The PDK used here is ASAP7 with modified .lib files: the timing, capacitance and power values were changed, while the .lef, .gds and wire RC files are unchanged. All results below are for the modified .lib, and differ from what the original PDK gives.

$ cat src/rtl/clock_pkg.sv
`default_nettype none
// +----------------------------------------------------------------------------+
// | Package     : clock_pkg                                                    |
// | Description : Shared types and digit limits for the digital clock blocks:  |
// |               BCD digit type, HH:MM struct, alarm FSM states and a wrap   |
// |               increment helper.                                            |
// | Revision    : 1.0  initial release                                         |
// +----------------------------------------------------------------------------+
package clock_pkg;

  typedef logic [3:0] bcd_t;

  typedef struct packed {
    bcd_t hours10;
    bcd_t hours;
    bcd_t minutes10;
    bcd_t minutes;
  } hhmm_t;

  typedef enum logic [1:0] {
    IDLE   = 2'd0,
    RING   = 2'd1,
    SNOOZE = 2'd2
  } alrm_state_t;

  localparam bcd_t MIN_MAX   = 4'd9;
  localparam bcd_t MIN10_MAX = 4'd5;
  localparam bcd_t HR_MAX    = 4'd9;
  localparam bcd_t HR_MAX_HI = 4'd3;  // hours digit limit once hours10 is 2
  localparam bcd_t HR10_MAX  = 4'd2;

  // Increment a digit, wrapping to 0 once the limit is reached.
  function automatic bcd_t bcd_wrap_inc(input bcd_t v, input bcd_t lim);
    return (v >= lim) ? 4'd0 : v + 4'd1;
  endfunction

endpackage
`default_nettype wire

$ cat src/rtl/alarm_bank_if.sv
`default_nettype none
// +----------------------------------------------------------------------------+
// | Interface   : alarm_bank_if                                                |
// | Description : Signal bundle between the time-of-day/user-input side        |
// |               (master) and the alarm bank (slave).                         |
// |   master drives: tick_sec, current BCD time, sel, inc_*, arm, snooze, stop |
// |   slave drives : dsp_* (selected slot), alarm_start, ringing, ring_idx,    |
// |                  snooze_cnt                                                |
// | Revision    : 1.0  initial release                                         |
// +----------------------------------------------------------------------------+
interface alarm_bank_if #(
  parameter int N_ALARMS   = 4,
  parameter int MAX_SNOOZE = 3
);
  import clock_pkg::*;

  localparam int SEL_W = (N_ALARMS > 1) ? $clog2(N_ALARMS) : 1;
  localparam int CNT_W = (MAX_SNOOZE > 0) ? $clog2(MAX_SNOOZE + 1) : 1;

  logic                tick_sec;
  bcd_t                hours10, hours, minutes10, minutes, seconds10, seconds;
  logic [SEL_W-1:0]    sel;
  logic                inc_min, inc_min10, inc_hr, inc_hr10;
  logic [N_ALARMS-1:0] arm;
  logic                snooze;
  logic                stop;
  bcd_t                dsp_hours10, dsp_hours, dsp_minutes10, dsp_minutes;
  logic                alarm_start;
  logic                ringing;
  logic [SEL_W-1:0]    ring_idx;
  logic [CNT_W-1:0]    snooze_cnt;

  modport master (
    output tick_sec, hours10, hours, minutes10, minutes, seconds10, seconds,
    output sel, inc_min, inc_min10, inc_hr, inc_hr10, arm, snooze, stop,
    input  dsp_hours10, dsp_hours, dsp_minutes10, dsp_minutes,
    input  alarm_start, ringing, ring_idx, snooze_cnt
  );

  modport slave (
    input  tick_sec, hours10, hours, minutes10, minutes, seconds10, seconds,
    input  sel, inc_min, inc_min10, inc_hr, inc_hr10, arm, snooze, stop,
    output dsp_hours10, dsp_hours, dsp_minutes10, dsp_minutes,
    output alarm_start, ringing, ring_idx, snooze_cnt
  );

endinterface
`default_nettype wire

$ cat src/rtl/alarm_slot.sv
`default_nettype none
// +----------------------------------------------------------------------------+
// | Module      : alarm_slot                                                   |
// | Description : One BCD HH:MM alarm register with carry-free digit          |
// |               increments and an equality compare against the current time.|
// |   clk, rst      : clock, synchronous active-high reset (slot -> 00:00)     |
// |   inc_*_i       : one-cycle increment pulses (all applied together)        |
// |   now_i         : current HH:MM                                            |
// |   time_o        : stored HH:MM                                             |
// |   eq_o          : stored HH:MM equals now_i                                |
// | Revision    : 1.0  initial release                                         |
// +----------------------------------------------------------------------------+
module alarm_slot
  import clock_pkg::*;
(
  input  wire logic  clk,
  input  wire logic  rst,
  input  wire logic  inc_min_i,
  input  wire logic  inc_min10_i,
  input  wire logic  inc_hr_i,
  input  wire logic  inc_hr10_i,
  input  wire hhmm_t now_i,
  output hhmm_t      time_o,
  output logic       eq_o
);

  hhmm_t slot_q, slot_d;
  bcd_t  hr_lim;
  bcd_t  hr_next;

  always_comb begin
    slot_d  = slot_q;
    hr_lim  = (slot_q.hours10 == HR10_MAX) ? HR_MAX_HI : HR_MAX;
    hr_next = inc_hr_i ? bcd_wrap_inc(slot_q.hours, hr_lim) : slot_q.hours;

    if (inc_min_i)   slot_d.minutes   = bcd_wrap_inc(slot_q.minutes, MIN_MAX);
    if (inc_min10_i) slot_d.minutes10 = bcd_wrap_inc(slot_q.minutes10, MIN10_MAX);
    if (inc_hr10_i)  slot_d.hours10   = bcd_wrap_inc(slot_q.hours10, HR10_MAX);
    slot_d.hours = hr_next;
    // Moving into the 20s must never leave an illegal 24..29 hour.
    if (inc_hr10_i && (slot_d.hours10 == HR10_MAX) && (hr_next > HR_MAX_HI))
      slot_d.hours = 4'd0;
  end

  always_ff @(posedge clk) begin
    if (rst) slot_q <= '0;
    else     slot_q <= slot_d;
  end

  assign time_o = slot_q;
  assign eq_o   = (slot_q == now_i);

endmodule
`default_nettype wire

$ cat src/rtl/alarm_bank.sv
`default_nettype none
// +----------------------------------------------------------------------------+
// | Module      : alarm_bank                                                   |
// | Description : N_ALARMS armable BCD alarm slots, lowest-index priority     |
// |               match on minute boundaries, and a ring/snooze/stop FSM with |
// |               ring auto-timeout and a per-episode snooze limit.           |
// |   clk, rst : 50 MHz clock, synchronous active-high reset                   |
// |   bus      : alarm_bank_if slave (time, edit pulses, arm, snooze/stop in; |
// |              selected-slot display, alarm_start, ringing, ring_idx,       |
// |              snooze_cnt out)                                              |
// | Revision    : 1.0  initial release                                         |
// +----------------------------------------------------------------------------+
module alarm_bank
  import clock_pkg::*;
#(
  parameter int N_ALARMS   = 4,
  parameter int SNOOZE_MIN = 9,
  parameter int MAX_SNOOZE = 3,
  parameter int RING_SEC   = 60
) (
  input wire logic    clk,
  input wire logic    rst,
  alarm_bank_if.slave bus
);

  localparam int SEL_W = (N_ALARMS > 1) ? $clog2(N_ALARMS) : 1;
  localparam int CNT_W = (MAX_SNOOZE > 0) ? $clog2(MAX_SNOOZE + 1) : 1;

  hhmm_t               now;
  logic                min_bnd;
  hhmm_t               slot_time [N_ALARMS];
  logic [N_ALARMS-1:0] slot_eq;
  logic [N_ALARMS-1:0] match;
  logic                hit;
  logic [SEL_W-1:0]    hit_idx;
  hhmm_t               dsp;

  alrm_state_t      state_q, state_d;
  logic [SEL_W-1:0] ring_idx_q, ring_idx_d;
  logic [CNT_W-1:0] snooze_cnt_q, snooze_cnt_d;
  logic [7:0]       ring_tmr_q, ring_tmr_d;
  logic [5:0]       min_cnt_q, min_cnt_d;
  logic             alarm_start_q, alarm_start_d;

  assign now     = '{hours10: bus.hours10, hours: bus.hours,
                     minutes10: bus.minutes10, minutes: bus.minutes};
  assign min_bnd = bus.tick_sec && (bus.seconds10 == 4'd0) && (bus.seconds == 4'd0);

  // An out-of-range sel matches no slot, so its edits are dropped.
  for (genvar i = 0; i < N_ALARMS; i++) begin : g_slot
    alarm_slot u_slot (
      .clk         (clk),
      .rst         (rst),
      .inc_min_i   (bus.inc_min   && (bus.sel == SEL_W'(i))),
      .inc_min10_i (bus.inc_min10 && (bus.sel == SEL_W'(i))),
      .inc_hr_i    (bus.inc_hr    && (bus.sel == SEL_W'(i))),
      .inc_hr10_i  (bus.inc_hr10  && (bus.sel == SEL_W'(i))),
      .now_i       (now),
      .time_o      (slot_time[i]),
      .eq_o        (slot_eq[i])
    );
  end

  assign match = slot_eq & bus.arm & {N_ALARMS{min_bnd}};
  assign hit   = |match;

  // Scan downwards so the lowest matching index is the last one written.
  always_comb begin
    hit_idx = '0;
    for (int i = N_ALARMS - 1; i >= 0; i--)
      if (match[i]) hit_idx = SEL_W'(i);
  end

  always_comb begin
    dsp = '0;
    for (int i = 0; i < N_ALARMS; i++)
      if (bus.sel == SEL_W'(i)) dsp = slot_time[i];
  end

  always_comb begin
    state_d       = state_q;
    ring_idx_d    = ring_idx_q;
    snooze_cnt_d  = snooze_cnt_q;
    ring_tmr_d    = ring_tmr_q;
    min_cnt_d     = min_cnt_q;
    alarm_start_d = 1'b0;

    unique case (state_q)
      IDLE: begin
        if (hit) begin
          state_d       = RING;
          ring_idx_d    = hit_idx;
          snooze_cnt_d  = '0;
          ring_tmr_d    = 8'(RING_SEC);
          alarm_start_d = 1'b1;
        end
      end
      RING: begin
        if (bus.stop) begin
          state_d = IDLE;
        end else if (bus.snooze) begin
          if (snooze_cnt_q < CNT_W'(MAX_SNOOZE)) begin
            state_d      = SNOOZE;
            snooze_cnt_d = snooze_cnt_q + 1'b1;
            min_cnt_d    = 6'(SNOOZE_MIN);
          end else begin
            state_d = IDLE;  // snooze budget spent: acts as stop
          end
        end else if (bus.tick_sec) begin
          ring_tmr_d = ring_tmr_q - 8'd1;
          if (ring_tmr_d == 8'd0) state_d = IDLE;
        end
      end
      SNOOZE: begin
        if (bus.stop) begin
          state_d = IDLE;
        end else if (min_bnd) begin
          min_cnt_d = min_cnt_q - 6'd1;
          if (min_cnt_d == 6'd0) begin
            state_d       = RING;
            ring_tmr_d    = 8'(RING_SEC);
            alarm_start_d = 1'b1;
          end
        end
      end
      default: state_d = IDLE;
    endcase

    // Disarming the owning slot ends the episode from any active state.
    if ((state_q != IDLE) && !bus.arm[ring_idx_q]) begin
      state_d       = IDLE;
      alarm_start_d = 1'b0;
    end
  end

  always_ff @(posedge clk) begin
    if (rst) begin
      state_q       <= IDLE;
      ring_idx_q    <= '0;
      snooze_cnt_q  <= '0;
      ring_tmr_q    <= '0;
      min_cnt_q     <= '0;
      alarm_start_q <= 1'b0;
    end else begin
      state_q       <= state_d;
      ring_idx_q    <= ring_idx_d;
      snooze_cnt_q  <= snooze_cnt_d;
      ring_tmr_q    <= ring_tmr_d;
      min_cnt_q     <= min_cnt_d;
      alarm_start_q <= alarm_start_d;
    end
  end

  assign bus.dsp_hours10   = dsp.hours10;
  assign bus.dsp_hours     = dsp.hours;
  assign bus.dsp_minutes10 = dsp.minutes10;
  assign bus.dsp_minutes   = dsp.minutes;
  assign bus.alarm_start   = alarm_start_q;
  assign bus.ringing       = (state_q == RING);
  assign bus.ring_idx      = ring_idx_q;
  assign bus.snooze_cnt    = snooze_cnt_q;

endmodule
`default_nettype wire

$ cat src/flat_wrapper.sv
// flat-port wrapper written by rule: the top's interface ports become plain ports
module alarm_bank_flat import clock_pkg::*;
#(
  parameter int N_ALARMS   = 4,
  parameter int SNOOZE_MIN = 9,
  parameter int MAX_SNOOZE = 3,
  parameter int RING_SEC   = 60
)
  (clk, rst, bus_tick_sec, bus_hours10, bus_hours, bus_minutes10, bus_minutes, bus_seconds10, bus_seconds, bus_sel, bus_inc_min, bus_inc_min10, bus_inc_hr, bus_inc_hr10, bus_arm, bus_snooze, bus_stop, bus_dsp_hours10, bus_dsp_hours, bus_dsp_minutes10, bus_dsp_minutes, bus_alarm_start, bus_ringing, bus_ring_idx, bus_snooze_cnt);
  alarm_bank_if #(.N_ALARMS(N_ALARMS), .MAX_SNOOZE(MAX_SNOOZE)) bus_i ();
  input wire logic clk;
  input wire logic rst;
  input wire logic [$bits(bus_i.tick_sec)-1:0] bus_tick_sec;
  input wire logic [$bits(bus_i.hours10)-1:0] bus_hours10;
  input wire logic [$bits(bus_i.hours)-1:0] bus_hours;
  input wire logic [$bits(bus_i.minutes10)-1:0] bus_minutes10;
  input wire logic [$bits(bus_i.minutes)-1:0] bus_minutes;
  input wire logic [$bits(bus_i.seconds10)-1:0] bus_seconds10;
  input wire logic [$bits(bus_i.seconds)-1:0] bus_seconds;
  input wire logic [$bits(bus_i.sel)-1:0] bus_sel;
  input wire logic [$bits(bus_i.inc_min)-1:0] bus_inc_min;
  input wire logic [$bits(bus_i.inc_min10)-1:0] bus_inc_min10;
  input wire logic [$bits(bus_i.inc_hr)-1:0] bus_inc_hr;
  input wire logic [$bits(bus_i.inc_hr10)-1:0] bus_inc_hr10;
  input wire logic [$bits(bus_i.arm)-1:0] bus_arm;
  input wire logic [$bits(bus_i.snooze)-1:0] bus_snooze;
  input wire logic [$bits(bus_i.stop)-1:0] bus_stop;
  output wire logic [$bits(bus_i.dsp_hours10)-1:0] bus_dsp_hours10;
  output wire logic [$bits(bus_i.dsp_hours)-1:0] bus_dsp_hours;
  output wire logic [$bits(bus_i.dsp_minutes10)-1:0] bus_dsp_minutes10;
  output wire logic [$bits(bus_i.dsp_minutes)-1:0] bus_dsp_minutes;
  output wire logic [$bits(bus_i.alarm_start)-1:0] bus_alarm_start;
  output wire logic [$bits(bus_i.ringing)-1:0] bus_ringing;
  output wire logic [$bits(bus_i.ring_idx)-1:0] bus_ring_idx;
  output wire logic [$bits(bus_i.snooze_cnt)-1:0] bus_snooze_cnt;
  assign bus_i.tick_sec = bus_tick_sec;
  assign bus_i.hours10 = bus_hours10;
  assign bus_i.hours = bus_hours;
  assign bus_i.minutes10 = bus_minutes10;
  assign bus_i.minutes = bus_minutes;
  assign bus_i.seconds10 = bus_seconds10;
  assign bus_i.seconds = bus_seconds;
  assign bus_i.sel = bus_sel;
  assign bus_i.inc_min = bus_inc_min;
  assign bus_i.inc_min10 = bus_inc_min10;
  assign bus_i.inc_hr = bus_inc_hr;
  assign bus_i.inc_hr10 = bus_inc_hr10;
  assign bus_i.arm = bus_arm;
  assign bus_i.snooze = bus_snooze;
  assign bus_i.stop = bus_stop;
  assign bus_dsp_hours10 = bus_i.dsp_hours10;
  assign bus_dsp_hours = bus_i.dsp_hours;
  assign bus_dsp_minutes10 = bus_i.dsp_minutes10;
  assign bus_dsp_minutes = bus_i.dsp_minutes;
  assign bus_alarm_start = bus_i.alarm_start;
  assign bus_ringing = bus_i.ringing;
  assign bus_ring_idx = bus_i.ring_idx;
  assign bus_snooze_cnt = bus_i.snooze_cnt;
  alarm_bank #(.N_ALARMS(N_ALARMS), .SNOOZE_MIN(SNOOZE_MIN), .MAX_SNOOZE(MAX_SNOOZE), .RING_SEC(RING_SEC)) u_core (.clk(clk), .rst(rst), .bus(bus_i));
endmodule
$ cat config.mk
export PLATFORM = asap7
export DESIGN_NAME = alarm_bank_flat
export DESIGN_NICKNAME = d
export VERILOG_FILES = /design/src/rtl/clock_pkg.sv /design/src/rtl/alarm_bank_if.sv /design/src/rtl/alarm_slot.sv /design/src/rtl/alarm_bank.sv /design/src/flat_wrapper.sv
export SDC_FILE = /design/constraint.sdc
export NUM_CORES = 1
export LEC_CHECK = 0
export ABC_AREA = 1
export BUFFER_PORTS_ARGS = -buffer_cell BUFx4_ASAP7_75t_R
export CAP_MARGIN = 20
export CORE_UTILIZATION = 40
export CORNER = TC
export DETAILED_ROUTE_END_ITERATION = 12
export PLACE_DENSITY = 0.67
export SETUP_SLACK_MARGIN = 30.0
export SYNTH_ARGS = -nofsm -noshare
export SYNTH_HDL_FRONTEND = slang
export SYNTH_SLANG_ARGS = --single-unit
export TC_NLDM_LIB_FILES = /design/modified/asap7sc7p5t_AO_RVT_TT_nldm_211120.lib /design/modified/asap7sc7p5t_INVBUF_RVT_TT_nldm_220122.lib /design/modified/asap7sc7p5t_OA_RVT_TT_nldm_211120.lib /design/modified/asap7sc7p5t_SIMPLE_RVT_TT_nldm_211120.lib /design/modified/asap7sc7p5t_SEQ_RVT_TT_nldm_220123.lib
$ cat constraint.sdc
# times in ps, capacitances in fF
create_clock -name clk -period 810 [get_ports clk]
set_input_delay 40.5 -clock clk [delete_from_list [all_inputs] [get_ports clk]]
set_output_delay 40.5 -clock clk [all_outputs]
set_load 0.5 [all_outputs]
$ cat asap7_excerpts/config.mk
# Some lines of asap7/config.mk
# A value set with ?= is a default, which the design's own settings replace.
export DONT_USE_CELLS          = *x1p*_ASAP7* *xp*_ASAP7*
export DONT_USE_CELLS          += SDF* ICG*
export IO_PLACER_H             ?= M4
export IO_PLACER_V             ?= M5
export PLACE_DENSITY ?= 0.60
export MIN_ROUTING_LAYER       ?= M2
export MIN_CLK_ROUTING_LAYER   ?= M4
export MAX_ROUTING_LAYER       ?= M7
$ cat asap7_excerpts/tech.lef
# Some lines of asap7/lef/asap7_tech_1x_201209.lef
LAYER M1
  TYPE ROUTING ;
  DIRECTION VERTICAL ;
  PITCH 0.036 ;
  WIDTH 0.018 ;
END M1
LAYER M2
  TYPE ROUTING ;
  DIRECTION HORIZONTAL ;
  WIDTH 0.018 ;
  PITCH 0.045 0.036 ;
END M2
LAYER M3
  TYPE ROUTING ;
  DIRECTION VERTICAL ;
  PITCH 0.036 ;
  WIDTH 0.018 ;
END M3
LAYER M4
  TYPE ROUTING ;
  DIRECTION HORIZONTAL ;
  PITCH 0.048 ;
  WIDTH 0.024 ;
END M4
LAYER M5
  TYPE ROUTING ;
  DIRECTION VERTICAL ;
  PITCH 0.048 ;
  WIDTH 0.024 ;
END M5
LAYER M6
  TYPE ROUTING ;
  DIRECTION HORIZONTAL ;
  PITCH 0.064 ;
  WIDTH 0.032 ;
END M6
LAYER M7
  TYPE ROUTING ;
  DIRECTION VERTICAL ;
  PITCH 0.064 ;
  WIDTH 0.032 ;
  TYPE ROUTING ;
  DIRECTION VERTICAL ;
END M7
# Some lines of asap7/lef/asap7sc7p5t_28_R_1x_220121a.lef
SITE asap7sc7p5t
  CLASS CORE ;
  SIZE 0.054 BY 0.270 ;
END asap7sc7p5t
$ cat asap7_excerpts/setRC.tcl
# Some lines of asap7/setRC.tcl
# Resistance in kohm and capacitance in fF, per um of wire. Final timing uses extracted values instead.
set_layer_rc -layer M2 -resistance 4.62311E-02 -capacitance 1.84542E-01
set_layer_rc -layer M3 -resistance 3.63251E-02 -capacitance 1.53955E-01
set_layer_rc -layer M4 -resistance 2.03083E-02 -capacitance 1.89434E-01
set_layer_rc -layer M5 -resistance 1.93005E-02 -capacitance 1.71593E-01
set_layer_rc -layer M6 -resistance 1.18619E-02 -capacitance 1.76146E-01
set_layer_rc -layer M7 -resistance 1.25311E-02 -capacitance 1.47030E-01
set_wire_rc -signal -resistance 3.23151E-02 -capacitance 1.73323E-01
set_wire_rc -clock -resistance 5.13971E-02 -capacitance 1.44549E-01
$ cat asap7_excerpts/modified/cells.lib
/* Modified .lib (not the original ASAP7 values) */
/* An excerpt, not the whole library; the values are the modified ones that the flow read. Cells:
   for some kinds of gate, the type with the most total area after synthesis (run 1). It also covers
   part of the worst setup path after layout (run 1). Some of that path's arcs have their delay
   table, with only the index points near the path's slews and loads. Where several tables fit an
   arc's edges, the slowest sets its delay; tables that set no delay on this path are left out.
   Further tables are examples, with their first few index points only. All files have the units and
   conditions of the first. Other cells, attributes and tables are omitted. */
/* /design/modified/asap7sc7p5t_AO_RVT_TT_nldm_211120.lib (modified) */
library (asap7sc7p5t_AO_RVT_TT_nldm_211120) {
  delay_model : table_lookup;
  capacitive_load_unit (1,ff);
  leakage_power_unit : "1pW";
  time_unit : "1ps";
  voltage_unit : "1V";
  input_threshold_pct_fall : 50;
  input_threshold_pct_rise : 50;
  nom_voltage : 0.7;
  output_threshold_pct_fall : 50;
  output_threshold_pct_rise : 50;
  slew_lower_threshold_pct_fall : 10;
  slew_lower_threshold_pct_rise : 10;
  slew_upper_threshold_pct_fall : 90;
  slew_upper_threshold_pct_rise : 90;
  lu_table_template (delay_template_7x7_x1) {
    variable_1 : input_net_transition;
    variable_2 : total_output_net_capacitance;
  }
  cell (AO21x1_ASAP7_75t_R) {
    area : 0.08748;
    leakage_power () {
      value : 149.24;
    }
    pin (Y) {
      direction : output;
      function : "(A1 * A2) + (B)";
    }
    pin (A1) {
      direction : input;
      capacitance : 0.544905;
    }
    pin (A2) {
      direction : input;
      capacitance : 0.55862;
    }
    pin (B) {
      direction : input;
      capacitance : 0.559322;
    }
  }
  cell (AO22x1_ASAP7_75t_R) {
    area : 0.13122;
    pin (Y) {
      direction : output;
      function : "(A1 * A2) + (B1 * B2)";
      timing () {
        related_pin : "B2";
        timing_sense : positive_unate;
        timing_type : combinational;
        when : "(!A1 * A2 * B1)";
        cell_rise (delay_template_7x7_x1) {
          index_1 ("40, 80");
          index_2 ("0.72, 1.44, 2.88");
          values ( \
            "50.1946, 56.3065, 66.9133", \
            "61.6373, 67.9179, 78.6735" \
          );
        }
      }
    }
    pin (A1) {
      direction : input;
      capacitance : 0.36582;
    }
    pin (A2) {
      direction : input;
      capacitance : 0.400404;
    }
    pin (B1) {
      direction : input;
      capacitance : 0.388993;
    }
    pin (B2) {
      direction : input;
      capacitance : 0.414973;
    }
  }
  cell (AO32x1_ASAP7_75t_R) {
    area : 0.11664;
    pin (Y) {
      direction : output;
      function : "(A1 * A2 * A3) + (B1 * B2)";
      timing () {
        related_pin : "B2";
        timing_sense : positive_unate;
        timing_type : combinational;
        when : "(A1 * A2 * !A3 * B1)";
        cell_fall (delay_template_7x7_x1) {
          index_1 ("20, 40, 80");
          index_2 ("0.72, 1.44");
          values ( \
            "55.15, 60.8788", \
            "66.3105, 71.9985", \
            "83.8229, 89.771" \
          );
        }
      }
    }
    pin (A1) {
      direction : input;
      capacitance : 0.492351;
    }
    pin (A2) {
      direction : input;
      capacitance : 0.408535;
    }
    pin (A3) {
      direction : input;
      capacitance : 0.45602;
    }
    pin (B1) {
      direction : input;
      capacitance : 0.43419;
    }
    pin (B2) {
      direction : input;
      capacitance : 0.39311;
    }
  }
}
/* /design/modified/asap7sc7p5t_INVBUF_RVT_TT_nldm_220122.lib (modified) */
library (asap7sc7p5t_INVBUF_RVT_TT_nldm_211120) {
  lu_table_template (delay_template_7x7_x1) {
    variable_1 : input_net_transition;
    variable_2 : total_output_net_capacitance;
  }
  cell (BUFx2_ASAP7_75t_R) {
    area : 0.0729;
    leakage_power () {
      value : 137.79;
    }
    pin (Y) {
      direction : output;
      function : "A";
    }
    pin (A) {
      direction : input;
      capacitance : 0.379338;
    }
  }
  cell (BUFx4_ASAP7_75t_R) {
    area : 0.10206;
    pin (Y) {
      direction : output;
      function : "A";
      timing () {
        related_pin : "A";
        timing_sense : positive_unate;
        timing_type : combinational;
        cell_rise (delay_template_7x7_x1) {
          index_1 ("5, 10, 20");
          index_2 ("2.88, 5.76");
          values ( \
            "27.7977, 32.2727", \
            "29.7283, 34.3999", \
            "33.9032, 38.3589" \
          );
        }
      }
    }
    pin (A) {
      direction : input;
      capacitance : 0.382513;
    }
  }
  cell (INVx1_ASAP7_75t_R) {
    area : 0.04374;
    leakage_power () {
      value : 41.9502;
    }
    pin (Y) {
      direction : output;
      function : "!A";
      timing () {
        related_pin : "A";
        timing_sense : negative_unate;
        timing_type : combinational;
        cell_rise (delay_template_7x7_x1) {
          index_1 ("10, 20, 40, 80, 160, 320");
          index_2 ("0.72, 1.44, 2.88");
          values ( \
            "14.093, 18.8178, 28.0469", \
            "18.781, 24.7351, 34.2867", \
            "25.4176, 33.5317, 45.7425", \
            "34.1558, 45.5597, 62.7599", \
            "46.2756, 62.0536, 85.9588", \
            "62.9244, 84.309, 117.06" \
          );
        }
        cell_fall (delay_template_7x7_x1) {
          index_1 ("10, 20, 40, 80");
          index_2 ("0.72, 1.44, 2.88, 5.76");
          values ( \
            "12.4951, 16.4586, 24.0356, 39.1217", \
            "16.3719, 21.6664, 29.8108, 44.8691", \
            "21.4958, 28.8726, 39.8248, 56.7794", \
            "28.1192, 38.423, 53.7785, 76.3709" \
          );
        }
      }
    }
    pin (A) {
      direction : input;
      capacitance : 0.576533;
    }
  }
}
/* /design/modified/asap7sc7p5t_OA_RVT_TT_nldm_211120.lib (modified) */
library (asap7sc7p5t_OA_RVT_TT_nldm_211120) {
  lu_table_template (delay_template_7x7_x1) {
    variable_1 : input_net_transition;
    variable_2 : total_output_net_capacitance;
  }
  cell (OAI21x1_ASAP7_75t_R) {
    area : 0.11664;
    leakage_power () {
      value : 112.068;
    }
    pin (Y) {
      direction : output;
      function : "(!A1 * !A2) + (!B)";
      timing () {
        related_pin : "A1";
        timing_sense : negative_unate;
        timing_type : combinational;
        cell_rise (delay_template_7x7_x1) {
          index_1 ("5, 10");
          index_2 ("0.72, 1.44");
          values ( \
            "14.2576, 18.1903", \
            "16.3511, 20.3233" \
          );
        }
      }
    }
    pin (A1) {
      direction : input;
      capacitance : 0.767556;
    }
    pin (A2) {
      direction : input;
      capacitance : 0.657223;
    }
    pin (B) {
      direction : input;
      capacitance : 0.862976;
    }
  }
}
/* /design/modified/asap7sc7p5t_SIMPLE_RVT_TT_nldm_211120.lib (modified) */
library (asap7sc7p5t_SIMPLE_RVT_TT_nldm_211120) {
  lu_table_template (delay_template_7x7_x1) {
    variable_1 : input_net_transition;
    variable_2 : total_output_net_capacitance;
  }
  power_lut_template (power_template_7x7_x1) {
    variable_1 : input_transition_time;
    variable_2 : total_output_net_capacitance;
  }
  cell (AND3x1_ASAP7_75t_R) {
    area : 0.08748;
    leakage_power () {
      value : 163.231;
    }
    pin (Y) {
      direction : output;
      function : "(A * B * C)";
      timing () {
        related_pin : "A";
        timing_sense : positive_unate;
        timing_type : combinational;
        cell_rise (delay_template_7x7_x1) {
          index_1 ("5, 10, 20");
          index_2 ("0.72, 1.44");
          values ( \
            "26.5029, 31.0796", \
            "28.0708, 32.7047", \
            "31.5388, 36.0395" \
          );
        }
      }
      internal_power () {
        related_pin : "C";
        rise_power (power_template_7x7_x1) {
          index_1 ("5, 10, 20");
          index_2 ("0.72, 1.44");
          values ( \
            "0.0673049, 0.0702408", \
            "0.0650916, 0.067893", \
            "0.0618287, 0.0643704" \
          );
        }
      }
    }
    pin (A) {
      direction : input;
      capacitance : 0.406931;
    }
    pin (B) {
      direction : input;
      capacitance : 0.38158;
    }
    pin (C) {
      direction : input;
      capacitance : 0.38108;
    }
  }
  cell (NAND2x1_ASAP7_75t_R) {
    area : 0.08748;
    leakage_power () {
      value : 86.6737;
    }
    pin (Y) {
      direction : output;
      function : "(!A) + (!B)";
      timing () {
        related_pin : "A";
        timing_sense : negative_unate;
        timing_type : combinational;
        cell_rise (delay_template_7x7_x1) {
          index_1 ("5, 10");
          index_2 ("0.72, 1.44");
          values ( \
            "11.4148, 14.6754", \
            "13.3018, 16.6694" \
          );
        }
      }
      internal_power () {
        related_pin : "B";
        rise_power (power_template_7x7_x1) {
          index_1 ("5, 10, 20");
          index_2 ("0.72, 1.44, 2.88");
          values ( \
            "0.162872, 0.169351, 0.174598", \
            "0.156464, 0.16154, 0.167412", \
            "0.150126, 0.153988, 0.159839" \
          );
        }
      }
    }
    pin (A) {
      direction : input;
      capacitance : 0.950576;
    }
    pin (B) {
      direction : input;
      capacitance : 0.950718;
    }
  }
  cell (NOR2x1_ASAP7_75t_R) {
    area : 0.08748;
    leakage_power () {
      value : 60.7265;
    }
    pin (Y) {
      direction : output;
      function : "(!A * !B)";
      timing () {
        related_pin : "A";
        timing_sense : negative_unate;
        timing_type : combinational;
        cell_rise (delay_template_7x7_x1) {
          index_1 ("5, 10");
          index_2 ("0.72, 1.44");
          values ( \
            "19.0871, 24.8571", \
            "22.1793, 27.9949" \
          );
        }
      }
    }
    pin (A) {
      direction : input;
      capacitance : 0.851156;
    }
    pin (B) {
      direction : input;
      capacitance : 0.864603;
    }
  }
  cell (OR3x1_ASAP7_75t_R) {
    area : 0.08748;
    leakage_power () {
      value : 95.8229;
    }
    pin (Y) {
      direction : output;
      function : "(A) + (B) + (C)";
      timing () {
        related_pin : "A";
        timing_sense : positive_unate;
        timing_type : combinational;
        cell_rise (delay_template_7x7_x1) {
          index_1 ("5, 10");
          index_2 ("0.72, 1.44, 2.88");
          values ( \
            "20.6223, 25.3657, 34.3801", \
            "23.2196, 27.9541, 36.9827" \
          );
        }
      }
    }
    pin (A) {
      direction : input;
      capacitance : 0.526443;
    }
    pin (B) {
      direction : input;
      capacitance : 0.492225;
    }
    pin (C) {
      direction : input;
      capacitance : 0.49248;
    }
  }
  cell (TIELOx1_ASAP7_75t_R) {
    area : 0.04374;
    leakage_power () {
      value : 2.6655;
    }
    pin (L) {
      direction : output;
      function : "0";
    }
  }
  cell (XOR2x2_ASAP7_75t_R) {
    area : 0.16038;
    leakage_power () {
      value : 380.479;
    }
    pin (Y) {
      direction : output;
      function : "(A * !B) + (!A * B)";
      timing () {
        related_pin : "A";
        timing_sense : positive_unate;
        timing_type : combinational;
        when : "!B";
        cell_rise (delay_template_7x7_x1) {
          index_1 ("5, 10, 20");
          index_2 ("1.44, 2.88");
          values ( \
            "30.9084, 36.1503", \
            "32.527, 37.7654", \
            "35.5282, 40.7422" \
          );
        }
      }
    }
    pin (A) {
      direction : input;
      capacitance : 0.893212;
    }
    pin (B) {
      direction : input;
      capacitance : 0.94287;
    }
  }
}
/* /design/modified/asap7sc7p5t_SEQ_RVT_TT_nldm_220123.lib (modified) */
library (asap7sc7p5t_SEQ_RVT_TT_nldm_220123) {
  lu_table_template (delay_template_7x7) {
    variable_1 : input_net_transition;
    variable_2 : total_output_net_capacitance;
  }
  power_lut_template (passive_power_template_7x1) {
    variable_1 : input_transition_time;
  }
  cell (DFFHQNx1_ASAP7_75t_R) {
    area : 0.2916;
    leakage_power () {
      value : 337.713;
    }
    pin (QN) {
      direction : output;
      function : "IQN";
      timing () {
        related_pin : "CLK";
        timing_sense : non_unate;
        timing_type : rising_edge;
        cell_fall (delay_template_7x7) {
          index_1 ("20, 40, 80");
          index_2 ("1.44, 2.88, 5.76, 11.52");
          values ( \
            "106.828, 122.792, 146.657, 186.274", \
            "117.636, 133.598, 157.467, 197.113", \
            "132.49, 148.461, 172.344, 211.974" \
          );
        }
      }
    }
    pin (CLK) {
      direction : input;
      capacitance : 0.436757;
      internal_power () {
        when : "(!D * !QN)";
        fall_power (passive_power_template_7x1) {
          index_1 ("5, 10");
          values ( \
            "0.31561, 0.313723" \
          );
        }
      }
    }
    pin (D) {
      direction : input;
      capacitance : 0.514116;
    }
    ff (IQN,IQNN) {
      clocked_on : "CLK";
      next_state : "!D";
    }
  }
}
The following results are with the modified .lib, not the original.
Word-level counts from Yosys, hierarchy flattened
Index checks and enable logic that the tools add are counted.
Widths: inputs -> output; s select.
- add/subtract/negate cells: 19
- order comparisons: 22
- eq/ne operators: 30
- multiplexer cells: 72
- bitwise operators: 2
- reduce and logical (&&, ||, !) cells: 49
- operator list (cell ; count):
    $mux 4 ; 28
    $add 4x1->4 const B ; 16
    $eq 16x16->1 ; 4
    $mux 16 ; 4
    $mux 8 ; 7
    $mux 2 ; 17
    $eq 4x2->1 const B ; 8
    $mux 6 ; 5
    $logic_and 1x1->1 ; 27
    $pmux 8 s3 ; 1
    $ge 4x2->1 const B ; 4
    $ge 4x3->1 const B ; 4
    $ge 4x4->1 ; 4
    $ge 4x4->1 const B ; 4
    $gt 4x2->1 const B ; 4
    $pmux 6 s2 ; 1
    $ne 2x2->1 const B ; 5
    $reduce_and 5->1 ; 2
    $reduce_or 2->1 ; 5
    $and 4x4->4 ; 2
    $logic_not 4->1 ; 2
    $logic_not 8->1 ; 1
    $ne 2x1->1 const B ; 4
    $reduce_and 8->1 ; 1
    23 further kinds ; 34
- register bits: 85
- input port bits: 39
- output and inout port bits: 22
- logic and storage cells: 216

Depth between registers and ports, before layout
Gate-level depths: netlist (run 1).
- word-level depth: 8
- depth in mapped cells: 15
- gate-level depth less buffers: 13

Cells and area by module
Synthesis (run 1) repeated with hierarchy kept, for this count alone.
- cell total of the unflattened synthesis: 940
- area total of the unflattened synthesis: 103.737 sq um
- modules (own cells, without submodules) (module ; times used ; cells an instance ; area each (sq um) ; sequential area each (sq um)):
    alarm_slot ; 4 ; 143 ; 16.461 ; 4.374
    alarm_bank ; 1 ; 368 ; 37.893 ; 6.124

Worst setup path after synthesis (run 1)
No wires, ideal clock.
- kind: register -> register
- start point: register u_core.g_slot[0].u_slot.slot_q, in the netlist u_core.g_slot[0].u_slot.time_o[4]
- end point: register u_core.ring_tmr_q[4]
- setup time: 26.1 ps
- arrival time: 435.1 ps
- data required time: 783.9 ps
- slack: 348.7 ps
- stages on the path, launching flop included: 14
- path buffers: 2
- period minus slack after synthesis: 461.3 ps
- cells stage by stage: DFFHQNx1 > INVx2 > NAND2x1 > NAND2x1 > NOR2x1 > AND3x1 > NAND3x1 > AND2x4 > NAND2x1 > OAI21x1 > BUFx6f > NAND2x1 > AND3x1 > BUFx6f
- word-level cells in the longest chain between the ends: 6
- RTL lines (element ; line ; text):
    from (decl) ; alarm_slot.sv:27 ; hhmm_t slot_q, slot_d;
    from (signal assigned) ; alarm_slot.sv:47 ; else slot_q <= slot_d;
    $eq 16x16->1 ; alarm_slot.sv:51 ; assign eq_o = (slot_q == now_i);
    $and 4x4->4 (2 in a row) ; alarm_bank.sv:64 ; assign match = slot_eq & bus.arm & {N_ALARMS{min_bnd}};
    $reduce_or 4->1 ; alarm_bank.sv:65 ; assign hit = |match;
    $ne 2x1->1 (no source line) ; -- ;
    $reduce_and 8->1 (no source line) ; -- ;
    to (signal assigned) ; alarm_bank.sv:148 ; ring_tmr_q <= ring_tmr_d;
    to (decl) ; alarm_bank.sv:41 ; logic [7:0] ring_tmr_q, ring_tmr_d;
Every way passes these cells.
A chain may end at the register's enable or synchronous reset.

Worst setup path in the final report (run 1)
- start point: register u_core.g_slot[0].u_slot.slot_q, in the netlist u_core.g_slot[0].u_slot.time_o[10]
- end point: output port bus_dsp_hours[2]
- word-level cells in the longest chain between the ends: 4
- RTL lines (element ; line ; text):
    $mux 16 (4 in a row) ; alarm_bank.sv:77 ; if (bus.sel == SEL_W'(i)) dsp = slot_time[i];
    to (decl) ; flat_wrapper.sv:29 ; output wire logic [$bits(bus_i.dsp_hours)-1:0] bus_dsp_hours;
Every way passes these cells.

Use of the excerpt's cells after synthesis (run 1)
- cells by type (cell ; count ; area of all instances (sq um)):
    DFFHQNx1 ; 81 ; 23.620
    NAND2x1 ; 181 ; 15.834
    AND3x1 ; 118 ; 10.323
    INVx1 ; 141 ; 6.167
    BUFx2 ; 75 ; 5.468
    XOR2x2 ; 28 ; 4.491
    AO21x1 ; 48 ; 4.199
    NOR2x1 ; 38 ; 3.324
    OAI21x1 ; 22 ; 2.566
    AO32x1 ; 13 ; 1.516
    AO22x1 ; 11 ; 1.443
    OR3x1 ; 7 ; 0.612
    TIELOx1 ; 1 ; 0.044
    types not in the excerpt (32) ; 316 ; 37.019
    all cells ; 1080 ; 116.625

Slew, load and delay along the final worst setup path (run 1)
Extracted parasitics: loads include the wires, and delays are computed at the effective capacitance, not at the whole load.
- kind: register -> output
- launch clock arrival: 75.1 ps
- arc by arc (cell ; arc ; edges ; wire delay to the input (ps) ; slew at the input (ps) ; load capacitance (fF) ; cell delay (ps)):
    DFFHQNx1 ; CLK->QN ; rise->fall ; 0.0 ; 31.8 ; 5.62 ; 151.5
    INVx1 ; A->Y ; fall->rise ; 0.5 ; 103.3 ; 2.78 ; 68.1
    AO22x1 ; B2->Y ; rise->rise ; 0.2 ; 79.9 ; 0.64 ; 60.9
    INVx1 ; A->Y ; rise->fall ; 0.0 ; 23.6 ; 1.56 ; 23.6
    AO32x1 ; B2->Y ; fall->fall ; 0.4 ; 26.4 ; 0.81 ; 59.4
    INVx1 ; A->Y ; fall->rise ; 0.1 ; 22.2 ; 0.45 ; 17.2
    BUFx4 ; A->Y ; rise->rise ; 0.0 ; 17.6 ; 0.74 ; 29.6
- arrival time: 486.6 ps
- data required time: 769.5 ps
- slack: 282.9 ps

The following results are with the modified .lib, not the original.
==> results of run 1 <==
## flip-flops by register name, summed over array words and instances, names as in the netlist
name / flops
u_core.bus.ring_idx: 2
u_core.min_cnt_q: 6
u_core.g_slot.u_slot.time_o: 60
u_core.bus.alarm_start: 1
u_core.bus.snooze_cnt: 2
u_core.ring_tmr_q: 8
u_core.state_q: 2
## path summary, 6_finish.rpt
check / startpoint / to / slack, ps / cells past startpoint
worst max register to register: u_core.g_slot[0].u_slot.time_o[11] / u_core.ring_tmr_q[5] / 295 / 11
worst min register to register: u_core.ring_tmr_q[3] / u_core.ring_tmr_q[3] / 112 / 2
worst max-delay path: u_core.g_slot[0].u_slot.time_o[10] / bus_dsp_hours[2] / 283 / 6
worst min-delay path: bus_stop / u_core.bus.alarm_start / 6 / 3
## Yosys cell counts (all sizes together), types with 15 or more instances
library cell	n
NAND2	189
INV	174
AND3	120
BUF	115
DFFHQN	81
AND2	66
AND4	51
AO21	49
NOR2	39
NAND3	36
XOR2	34
OAI21	22
OA21	17
OA211	15
## cell families after synthesis
family / share of synthesized area
other cells: 0.000375
xor+xnor: 0.0519
compound gates: 0.143
simple gates: 0.430
buf+inv: 0.172
flops: 0.203
## layout by cell type, fill, tap and decap left out, types with 9 or more instances in the layout
| master | Yosys | layout |
|---|---|---|
| XOR2x2 | 28 | 28 |
| OA211x2 | 15 | 15 |
| NOR2x1 | 38 | 38 |
| AOI21x1 | 13 | 13 |
| NAND3x1 | 34 | 34 |
| INVx2 | 16 | 18 |
| OAI21x1 | 22 | 22 |
| AND4x1 | 50 | 50 |
| AO22x1 | 11 | 11 |
| INVx1 | 141 | 140 |
| OAI22x1 | 9 | 9 |
| DFFHQNx1 | 81 | 81 |
| NAND2x1 | 181 | 181 |
| OA21x2 | 17 | 17 |
| AND2x2 | 63 | 63 |
| BUFx4 | 0 | 68 |
| AO32x1 | 13 | 13 |
| AO21x1 | 48 | 48 |
| AND3x1 | 118 | 118 |
## per-layer routing
layer	wire, µm	share of wire	GRT usage	vias up
M7	0	0	0	-
M1	-	-	-	3359
M6	0	0	0	0
M5	43	0.016	0.0147	0
M2	1050	0.39	0.216	4629
M3	1290	0.48	0.179	526
M4	297	0.11	0.0220	39
## power by group
part           internal, µW  switching, µW  leakage, µW
Clock                  52.9           42.8      0.00320
Sequential             66.6           4.51       0.0262
Combinational          26.3           33.3       0.0995
## worst register-to-register path, stage by stage (launching register included)
cell	delay [ps]
DFFHQNx1	132
INVx1	59
NAND2x1	44
NAND2x1	17
NOR2x1	30
AND3x1	40
NAND3x1	17
AND2x4	31
NAND2x1	16
OAI21x1	46
NAND2x1	29
AND3x1	34
## per-stage QoR
step           std cells  utilization
3_5_place_dp        1150        0.404
5_1_grt             1168        0.413
4_1_cts             1168        0.413
2_1_floorplan       1080            -
3_3_place_gp        1150        0.404
6_report            1168        0.413
## timing repair
action,in CTS,in global routing
setup buffers,0,0
hold endpoints to repair,8,0
hold buffers,2,0
## layout make-up
class	count	area (µm²)
clock buffer	12	2.00
clock inverter	4	0.365
fill	1482	167
inverter	174	8.59
multi-input combinational	709	72.9
sequential	81	23.6
tap	124	3.62
tie	1	0.0437
timing repair buffer	63	6.46
==> metrics.txt, run 1 <==
run status finished, final reports clean; Num CTS Buffers 9; final critical path time including I/O delays and setup 527 ps; Max stage delay cell, worst path DFFHQNx1; Final Setup Violations 0; Max Clk Rate roughly 1900 MHz; worst vdd ir 0.000792 V; Top delay family on crit path flip-flops; cell taking the most area after synthesis DFFHQNx1; Placer Congestion 0.615; # IOs 61; Startpoint Class register; RSZ-0062 raised after global routing no; DR iter-0 viols 150; post-layout power 227 µW; final wirelength 2680 µm; design area 118 µm²; Tightest Hold Check Type in2reg; CTS tree done; P&R area growth vs syn 0.838%; drt wl/cell between 2 and 2.5 µm; WS Path Type reg2out; final setup TNS 0 ps; Netlist cell types 45; Tcrit/Tclk final 0.651; ANT cells 0; # rows 62; CP Data Required Time 770 ps; Synth Register Bits 81; post-route ant nets 0; drt drc 0; post-synthesis net count 1119; CTS sink cnt 81; Die ar. 364 µm²; asr flop ratio synth 0; Core ar. 285 µm²; Fin Hold WS between 5 and 6 ps; top_reg_cell synth DFFHQNx1; Clk Latency, worst-skew pair 77 ps; share of layout cells above drive strength 1 0.249; vias per inst 7.32; Slew Viols, Final 0; Detail Placement HPWL about 2100 µm; Final Skew approximately 6 ps; dpl cell area about 120 µm²; sequential area share after synthesis 0.203; Leak Pwr around 0.13 µW; max_slew headroom 0.539; Post-Syn Area 117 µm²; PwrDens 1930 nW/µm²; CTS clk-pin slew, worst paths around 32 ps; initial core utilization 0.410; leading post-synthesis cells by cell area DFFHQNx1 (20%), NAND2x1 (14%), AND3x1 (8.9%); clock root buffer BUFx4; critical path arrival 487 ps; Buffers on Ports slightly below 60; Final nets roughly 1.1k; worst-margin pin slew 148 ps; critical path peak fanout 5; Vias 8553; final worst slack ~280 ps; Synth top area share 0.203; maximum single-stage delay on the critical path 152 ps; CP cell instances INVx1 > AO22x1 > INVx1 > AO32x1 > INVx1 > BUFx4; GRT Overall Usage 0.0891; final hold vios 0; Crit. End Element output port; CTS max path bufs 2; Chip Width 19.1 µm; Overflow after GRT 0; count of max-cap constraint violations 0; Die H approximately 19 µm; pin count of the biggest net entering global routing 54; synthesized instance count approximately 1.1k; CP Buf/Inv Count 4; post-cts resize count 0; global-route wire length before repair 4040 µm; dominant cell type by count on the critical path INVx1; Setup WS pre-CTS 300 ps; Synth Warn # 1; CTS H-Tree Depth 3; vias in the first global route between 7k and 8k; Avg Inst Size Synth 0.108 µm²; DR pass1 iterations 3
(Power assumes the default switching activity.)
==> run 2: changes to the inputs <==
Settings changed: ABC_AREA 1 to 0.
Clock period 810 ps to 510 ps, I/O delays scaled along.
The following results are with the modified .lib, not the original.
==> run 2 against run 1 <==
Compared with the run above: synthesized cell count down 25%; cell count shrank 18%; critical path depth up 2; setup slack worse by 270 ps; first-iteration DRC count decreased by 23%; via count fell by 20%; register-to-register slack lost 290 ps; sequential power rose by 50%; non-clock buffer count grew 74; synthesized area is 23% lower; die area shrank 21%.
==> metrics.txt, run 2 <==
share of layout cells above drive strength 1 0.378; ANT cells 0; CP Buf/Inv Count 0; Netlist cell types 33; Slew Viols, Final 0; global-route wire length before repair 3180 µm; largest family of logic cells by synthesized area simple AND/OR/NAND/NOR gates; CTS clk-pin slew, worst paths between 30 and 40 ps; vias in the first global route around 6.3k; R2R Path Start u_core.g_slot[0].u_slot.time_o[3]; internal power 243 µW; leading post-synthesis cells by cell area DFFHQNx1 (26%), BUFx2 (9.2%), NAND2x1 (6.1%); maximum single-stage delay on the critical path 123 ps; final critical path time including I/O delays and setup 501 ps; Startpoint Class register; Seq pwr share 0.310; max reg flops 60; dominant cell type by count on the critical path OA22x2; top cells by count, synth BUFx2 (113), INVx1 (98), DFFHQNx1 (81), NAND2x1 (63), AO21x1 (58); Fin Hold WS between 6 and 7 ps; hold path depth 3; GRT Overall Usage 0.0875; area of the multi-input gates 53.3 µm²; Final nets 878; Tightest Hold Check Type in2reg; run status finished, final reports clean; drt wl/cell roughly 2.1 µm; Vias just under 7k; post-synthesis simple-gate area fraction 0.273; Max Clk Rate around 2000 MHz; CTS tree done; DR pass1 iterations 4; CTS H-Tree Depth 3; final std cells w/o fill 954; # fillers 1132; Top delay family on crit path compound AO/OA/AOI/OAI gates; CTS max path bufs 2; Post-Syn Area 89.7 µm²; clock root buffer BUFx4; routed wl M4 202 µm; R2R Path End u_core.ring_tmr_q[6]; Num CTS Buffers 9; Leak Pwr between 0.1 and 0.15 µW; Clk Latency, worst-skew pair 76 ps; pin count of the biggest net entering global routing 46; most common cell after layout, fill and taps aside INVx1; design area 105 µm²; Buffers on Ports 59; critical path peak fanout 8; PwrDens around 3300 nW/µm²; R2R cell count 8; Synth Warn # 1; Crit. End Element register; CTS sink cnt 81; Max stage delay cell, worst path DFFHQNx1; M3 WL post-DR around 1000 µm; sequential area share after synthesis 0.263; synthesized instance count 808; final worst slack 9.16 ps; cell taking the most area after synthesis DFFHQNx1; Synth Register Bits 81; RSZ-0062 raised after global routing yes; highest metal used M5; P&R area growth vs syn 16.6%; Seq. cell area 23.6 µm²; post-route ant nets 0; WS Path Type reg2reg; vias per inst around 7.2; Detail Placement HPWL 1570 µm; Final Setup Violations 0; Synth top area share 0.263; initial core utilization 0.405; Die H 17.0 µm; final hold vios 0; count of max-cap constraint violations 0; Overflow after GRT 0; Chip Width ~17 µm; max_slew headroom 0.642; Tcrit/Tclk final 0.982; post-synthesis net count 847; Core ar. 221 µm²; Setup WS pre-CTS 8.66 ps; worst vdd ir between 0.0015 and 0.002 V; Hold EP u_core.g_slot[0].u_slot.time_o[8]; adder-cell share of the synthesized area 0; HP Start rst; Combinational Power Share 0.192; Avg Inst Size Synth ~0.11 µm²; critical path arrival 548 ps; compound-cell area share of the yosys netlist 0.268; final wirelength 2030 µm; # rows 55; dpl cell area 101 µm²; DR iter-0 viols 116; CP cell instances OA22x2 > OA211x2 > AND5x2 > AO22x2 > OA21x2 > OA22x2 > AO21x1 > AOI21x1; drt drc 0; placed cells 931; top_reg_cell synth DFFHQNx1; XOR/XNOR Fraction of Synth Area 0.0518; Placer Congestion 0.576; asr flop ratio synth 0; switching share of power 0.295; CP Data Required Time 557 ps; commonest cells after routing, fill and taps aside INVx1 (94), DFFHQNx1 (81), BUFx6f (77); clock group share of total power 0.498; switching pwr 101 µW; # IOs 61; reg2reg setup slack 9 ps; M2 Wirelength 820 µm; most frequent cell after synthesis BUFx2; Die ar. ~290 µm²; Final Skew 5.02 ps; worst-margin pin slew about 110 ps
==> run 2: area by class of cell <==
cell class                 instances  share of cell area
multi-input combinational        511               0.510
sequential                        81               0.226
timing repair buffer             137               0.166
inverter                          98              0.0416
tap                              110              0.0307
clock buffer                      13              0.0233
clock inverter                     3             0.00279
tie                                1            0.000418
==> run 2: cells by family after synthesis <==
logic type                count (synthesis)
and+or+nand+nor                         269
buffers and inverters                   215
AOI/OAI and AO/OA                       213
DFF                                      81
xor gates and xnor gates                 29
other                                     1
==> run 2: worst max-delay path by stage <==
stage                                       to  cells after the start                          startpoint  slack [ps]
after floorplan           u_core.ring_tmr_q[4]                     10  u_core.g_slot[0].u_slot.time_o[14]          -1
after global placement    u_core.ring_tmr_q[3]                      8   u_core.g_slot[3].u_slot.time_o[6]          14
after detailed placement  u_core.ring_tmr_q[4]                      8   u_core.g_slot[3].u_slot.time_o[6]           9
after CTS                 u_core.ring_tmr_q[6]                      8   u_core.g_slot[0].u_slot.time_o[2]           9
after global routing      u_core.ring_tmr_q[3]                      8  u_core.g_slot[3].u_slot.time_o[13]          -4
final                     u_core.ring_tmr_q[6]                      8   u_core.g_slot[0].u_slot.time_o[3]           9
==> run 2: stage by stage <==
step                utilization  power (µW)  TNS, ps
global route              0.472         355    -21.8
CTS                       0.472         347        0
floorplan                     -         156    -3.60
detailed placement        0.456         177        0
global placement          0.456         177        0
finish                    0.472         344        0
==> run 2: tightest hold or removal path, stage by stage <==
cell    delay, ps
BUFx4          23
INVx1          33
AND3x1         31
==> run 2: repair_timing <==
action,in CTS,in global routing
hold buffers,1,0
resized for setup,1,3
endpoints found under the setup margin,10,12
setup buffers,5,1
hold endpoints to repair,1,0
pin swaps,18,6
cloned,0,0
==> run 2: power groups by stage <==
stage	combinational [µW]	clock [µW]	sequential (µW)
2_1_floorplan	46.2	0	110
3_3_place_gp	65.7	0	111
3_5_place_dp	65.7	0	111
4_1_cts	66.1	174	107
5_1_grt	69.2	179	107
6_report	66.0	172	107
==> run 2: layer usage <==
layer  up-vias  GRT usage
M1        2756          -
M2        3756      0.208
M3         336      0.173
M4          37     0.0285
M5           0     0.0150
M6           0          0
M7           -          0
==> run 3: changes to the inputs <==
Settings changed: CELL_PAD_IN_SITES_DETAIL_PLACEMENT set to 2, CELL_PAD_IN_SITES_GLOBAL_PLACEMENT set to 2, CORE_UTILIZATION 40 to 38, PLACE_DENSITY 0.67 to 0.9.
The following results are with the modified .lib, not the original.
==> run 3 against run 2 <==
Compared with the run above: the flow now finishes with violations (setup timing); count of clock-buffer cells in the layout stayed put; sequential share of layout area hardly changed; critical path type unchanged; utilization is 2.1 points lower.
==> metrics.txt, run 3 (same netlist as run 2, synthesis figures left out) <==
drt drc 0; Hold EP u_core.g_slot[0].u_slot.time_o[14]; ANT cells 0; final wirelength 2610 µm; CTS tree done; critical path arrival ~570 ps; design area around 100 µm²; Max Clk Rate 1930 MHz; CTS H-Tree Depth 3; internal power 212 µW; P&R area growth vs syn 16.6%; vias in the first global route 7100; drt wl/cell between 2 and 3 µm; HP Start bus_inc_hr10; Leak Pwr 0.134 µW; count of max-cap constraint violations 0; R2R cell count 8; dpl cell area 101 µm²; Chip Width 17.4 µm; R2R Path End u_core.ring_tmr_q[3]; Buffers on Ports a little under 60; vias per inst approximately 7.5; CTS clk-pin slew, worst paths between 20 and 30 ps; CP Data Required Time roughly 560 ps; max reg flops 60; final critical path time including I/O delays and setup 517 ps; commonest cells after routing, fill and taps aside INVx1 (95), BUFx6f (81), DFFHQNx1 (81); switching share of power 0.319; reg2reg setup slack -7 ps; failing checks setup timing; post-layout power 312 µW; # rows 56; RSZ-0062 raised after global routing yes; Clk Latency, worst-skew pair ~76 ps; M3 WL post-DR 1420 µm; GRT Overall Usage 0.102; Die H ~17 µm; most common cell after layout, fill and taps aside INVx1; critical path peak fanout 8; WS Path Type reg2reg; DR pass1 iterations 3; Slew Viols, Final 0; max_slew headroom 0.488; Detail Placement HPWL 1940 µm; worst vdd ir 0.000990 V; initial core utilization 0.387; routed wl M4 153 µm; R2R Path Start u_core.g_slot[3].u_slot.time_o[9]; Die ar. around 300 µm²; Tcrit/Tclk final 1.01; Finished Core Util 0.451; M2 Wirelength approximately 1000 µm; Num CTS Buffers 9; PwrDens 2980 nW/µm²; final hold vios 0; Vias 7216; clock root buffer BUFx4; pin count of the biggest net entering global routing 46; CTS sink cnt 81; Startpoint Class register; CTS max path bufs 2; Final Skew 5.69 ps; post-route ant nets 0; Combinational Power Share 0.218; run status complete, but fails checks; Core ar. between 200 and 250 µm²; Final Setup Violations 4; DR iter-0 viols 165; worst-margin pin slew between 150 and 200 ps; Final nets 882; Tightest Hold Check Type in2reg; Placer Congestion roughly 0.6; # IOs 61; final worst slack -7.23 ps; Seq pwr share 0.342; global-route wire length before repair 3870 µm; hold path depth 3; Crit. End Element register; Overflow after GRT 0; clock group share of total power 0.440; switching pwr between 90 and 100 µW; share of layout cells above drive strength 1 0.380
[run 3: power by group through the flow]
stage	Clock (µW)	Combinational (µW)	Sequential, µW
final	137	68.1	107
after floorplan	0	46.2	110
after global routing	143	71.0	107
after global placement	0	66.2	111
after detailed placement	0	67.1	111
after CTS	137	67.8	107
[run 3: how the worst max path moves through the flow]
stage	slack [ps]	cells past startpoint	to	from
after detailed placement	3	8	u_core.ring_tmr_q[3]	u_core.g_slot[3].u_slot.time_o[10]
after floorplan	-1	10	u_core.ring_tmr_q[4]	u_core.g_slot[0].u_slot.time_o[14]
final	-7	8	u_core.ring_tmr_q[3]	u_core.g_slot[3].u_slot.time_o[9]
after global routing	-12	8	u_core.ring_tmr_q[6]	u_core.g_slot[3].u_slot.time_o[10]
after global placement	11	8	u_core.ring_tmr_q[5]	u_core.g_slot[3].u_slot.time_o[2]
after CTS	8	8	u_core.ring_tmr_q[3]	u_core.g_slot[3].u_slot.time_o[9]
[run 3: repair_timing]
action,CTS,global route
hold buffers,1,0
resized for setup,2,3
hold endpoints to repair,1,0
pin swaps,10,7
setup buffers,4,4
endpoints found under the setup margin,11,14
[run 3: critical path, stage by stage (launching register included)]
cell and delay, ps:
DFFHQNx1 130, XOR2x2 63, AND5x1 44, AND4x1 39, AO32x1 53, OA21x2 42
OA22x2 47, OA21x2 37, OA211x2 35
[run 3: layout make-up]
type	count	area, µm²
tie	1	0.0437
sequential	81	23.6
timing repair buffer	141	17.9
inverter	98	4.33
clock buffer	13	1.85
multi-input combinational	511	53.5
tap	112	3.27
clock inverter	2	0.117
fill	1478	127
[run 3: through the flow]
step	setup TNS (ps)	cells	setup WS, ps	hold slack, ps
2_1_floorplan	-3.60	808	-1.27	61.5
3_3_place_gp	0	935	10.6	84.5
3_5_place_dp	0	935	2.92	87.7
4_1_cts	0	955	7.70	4.37
5_1_grt	-59.6	959	-12.3	5.74
6_report	-23.4	959	-7.23	8.89
[run 3: layer usage]
layer / vias to the layer above / share of wire / track usage
M1: 2763 / - / -
M2: 4122 / 0.38 / 0.220
M3: 296 / 0.54 / 0.231
M4: 35 / 0.059 / 0.0227
M5: 0 / 0.015 / 0.0164
M6: 0 / 0 / 0
M7: - / 0 / 0
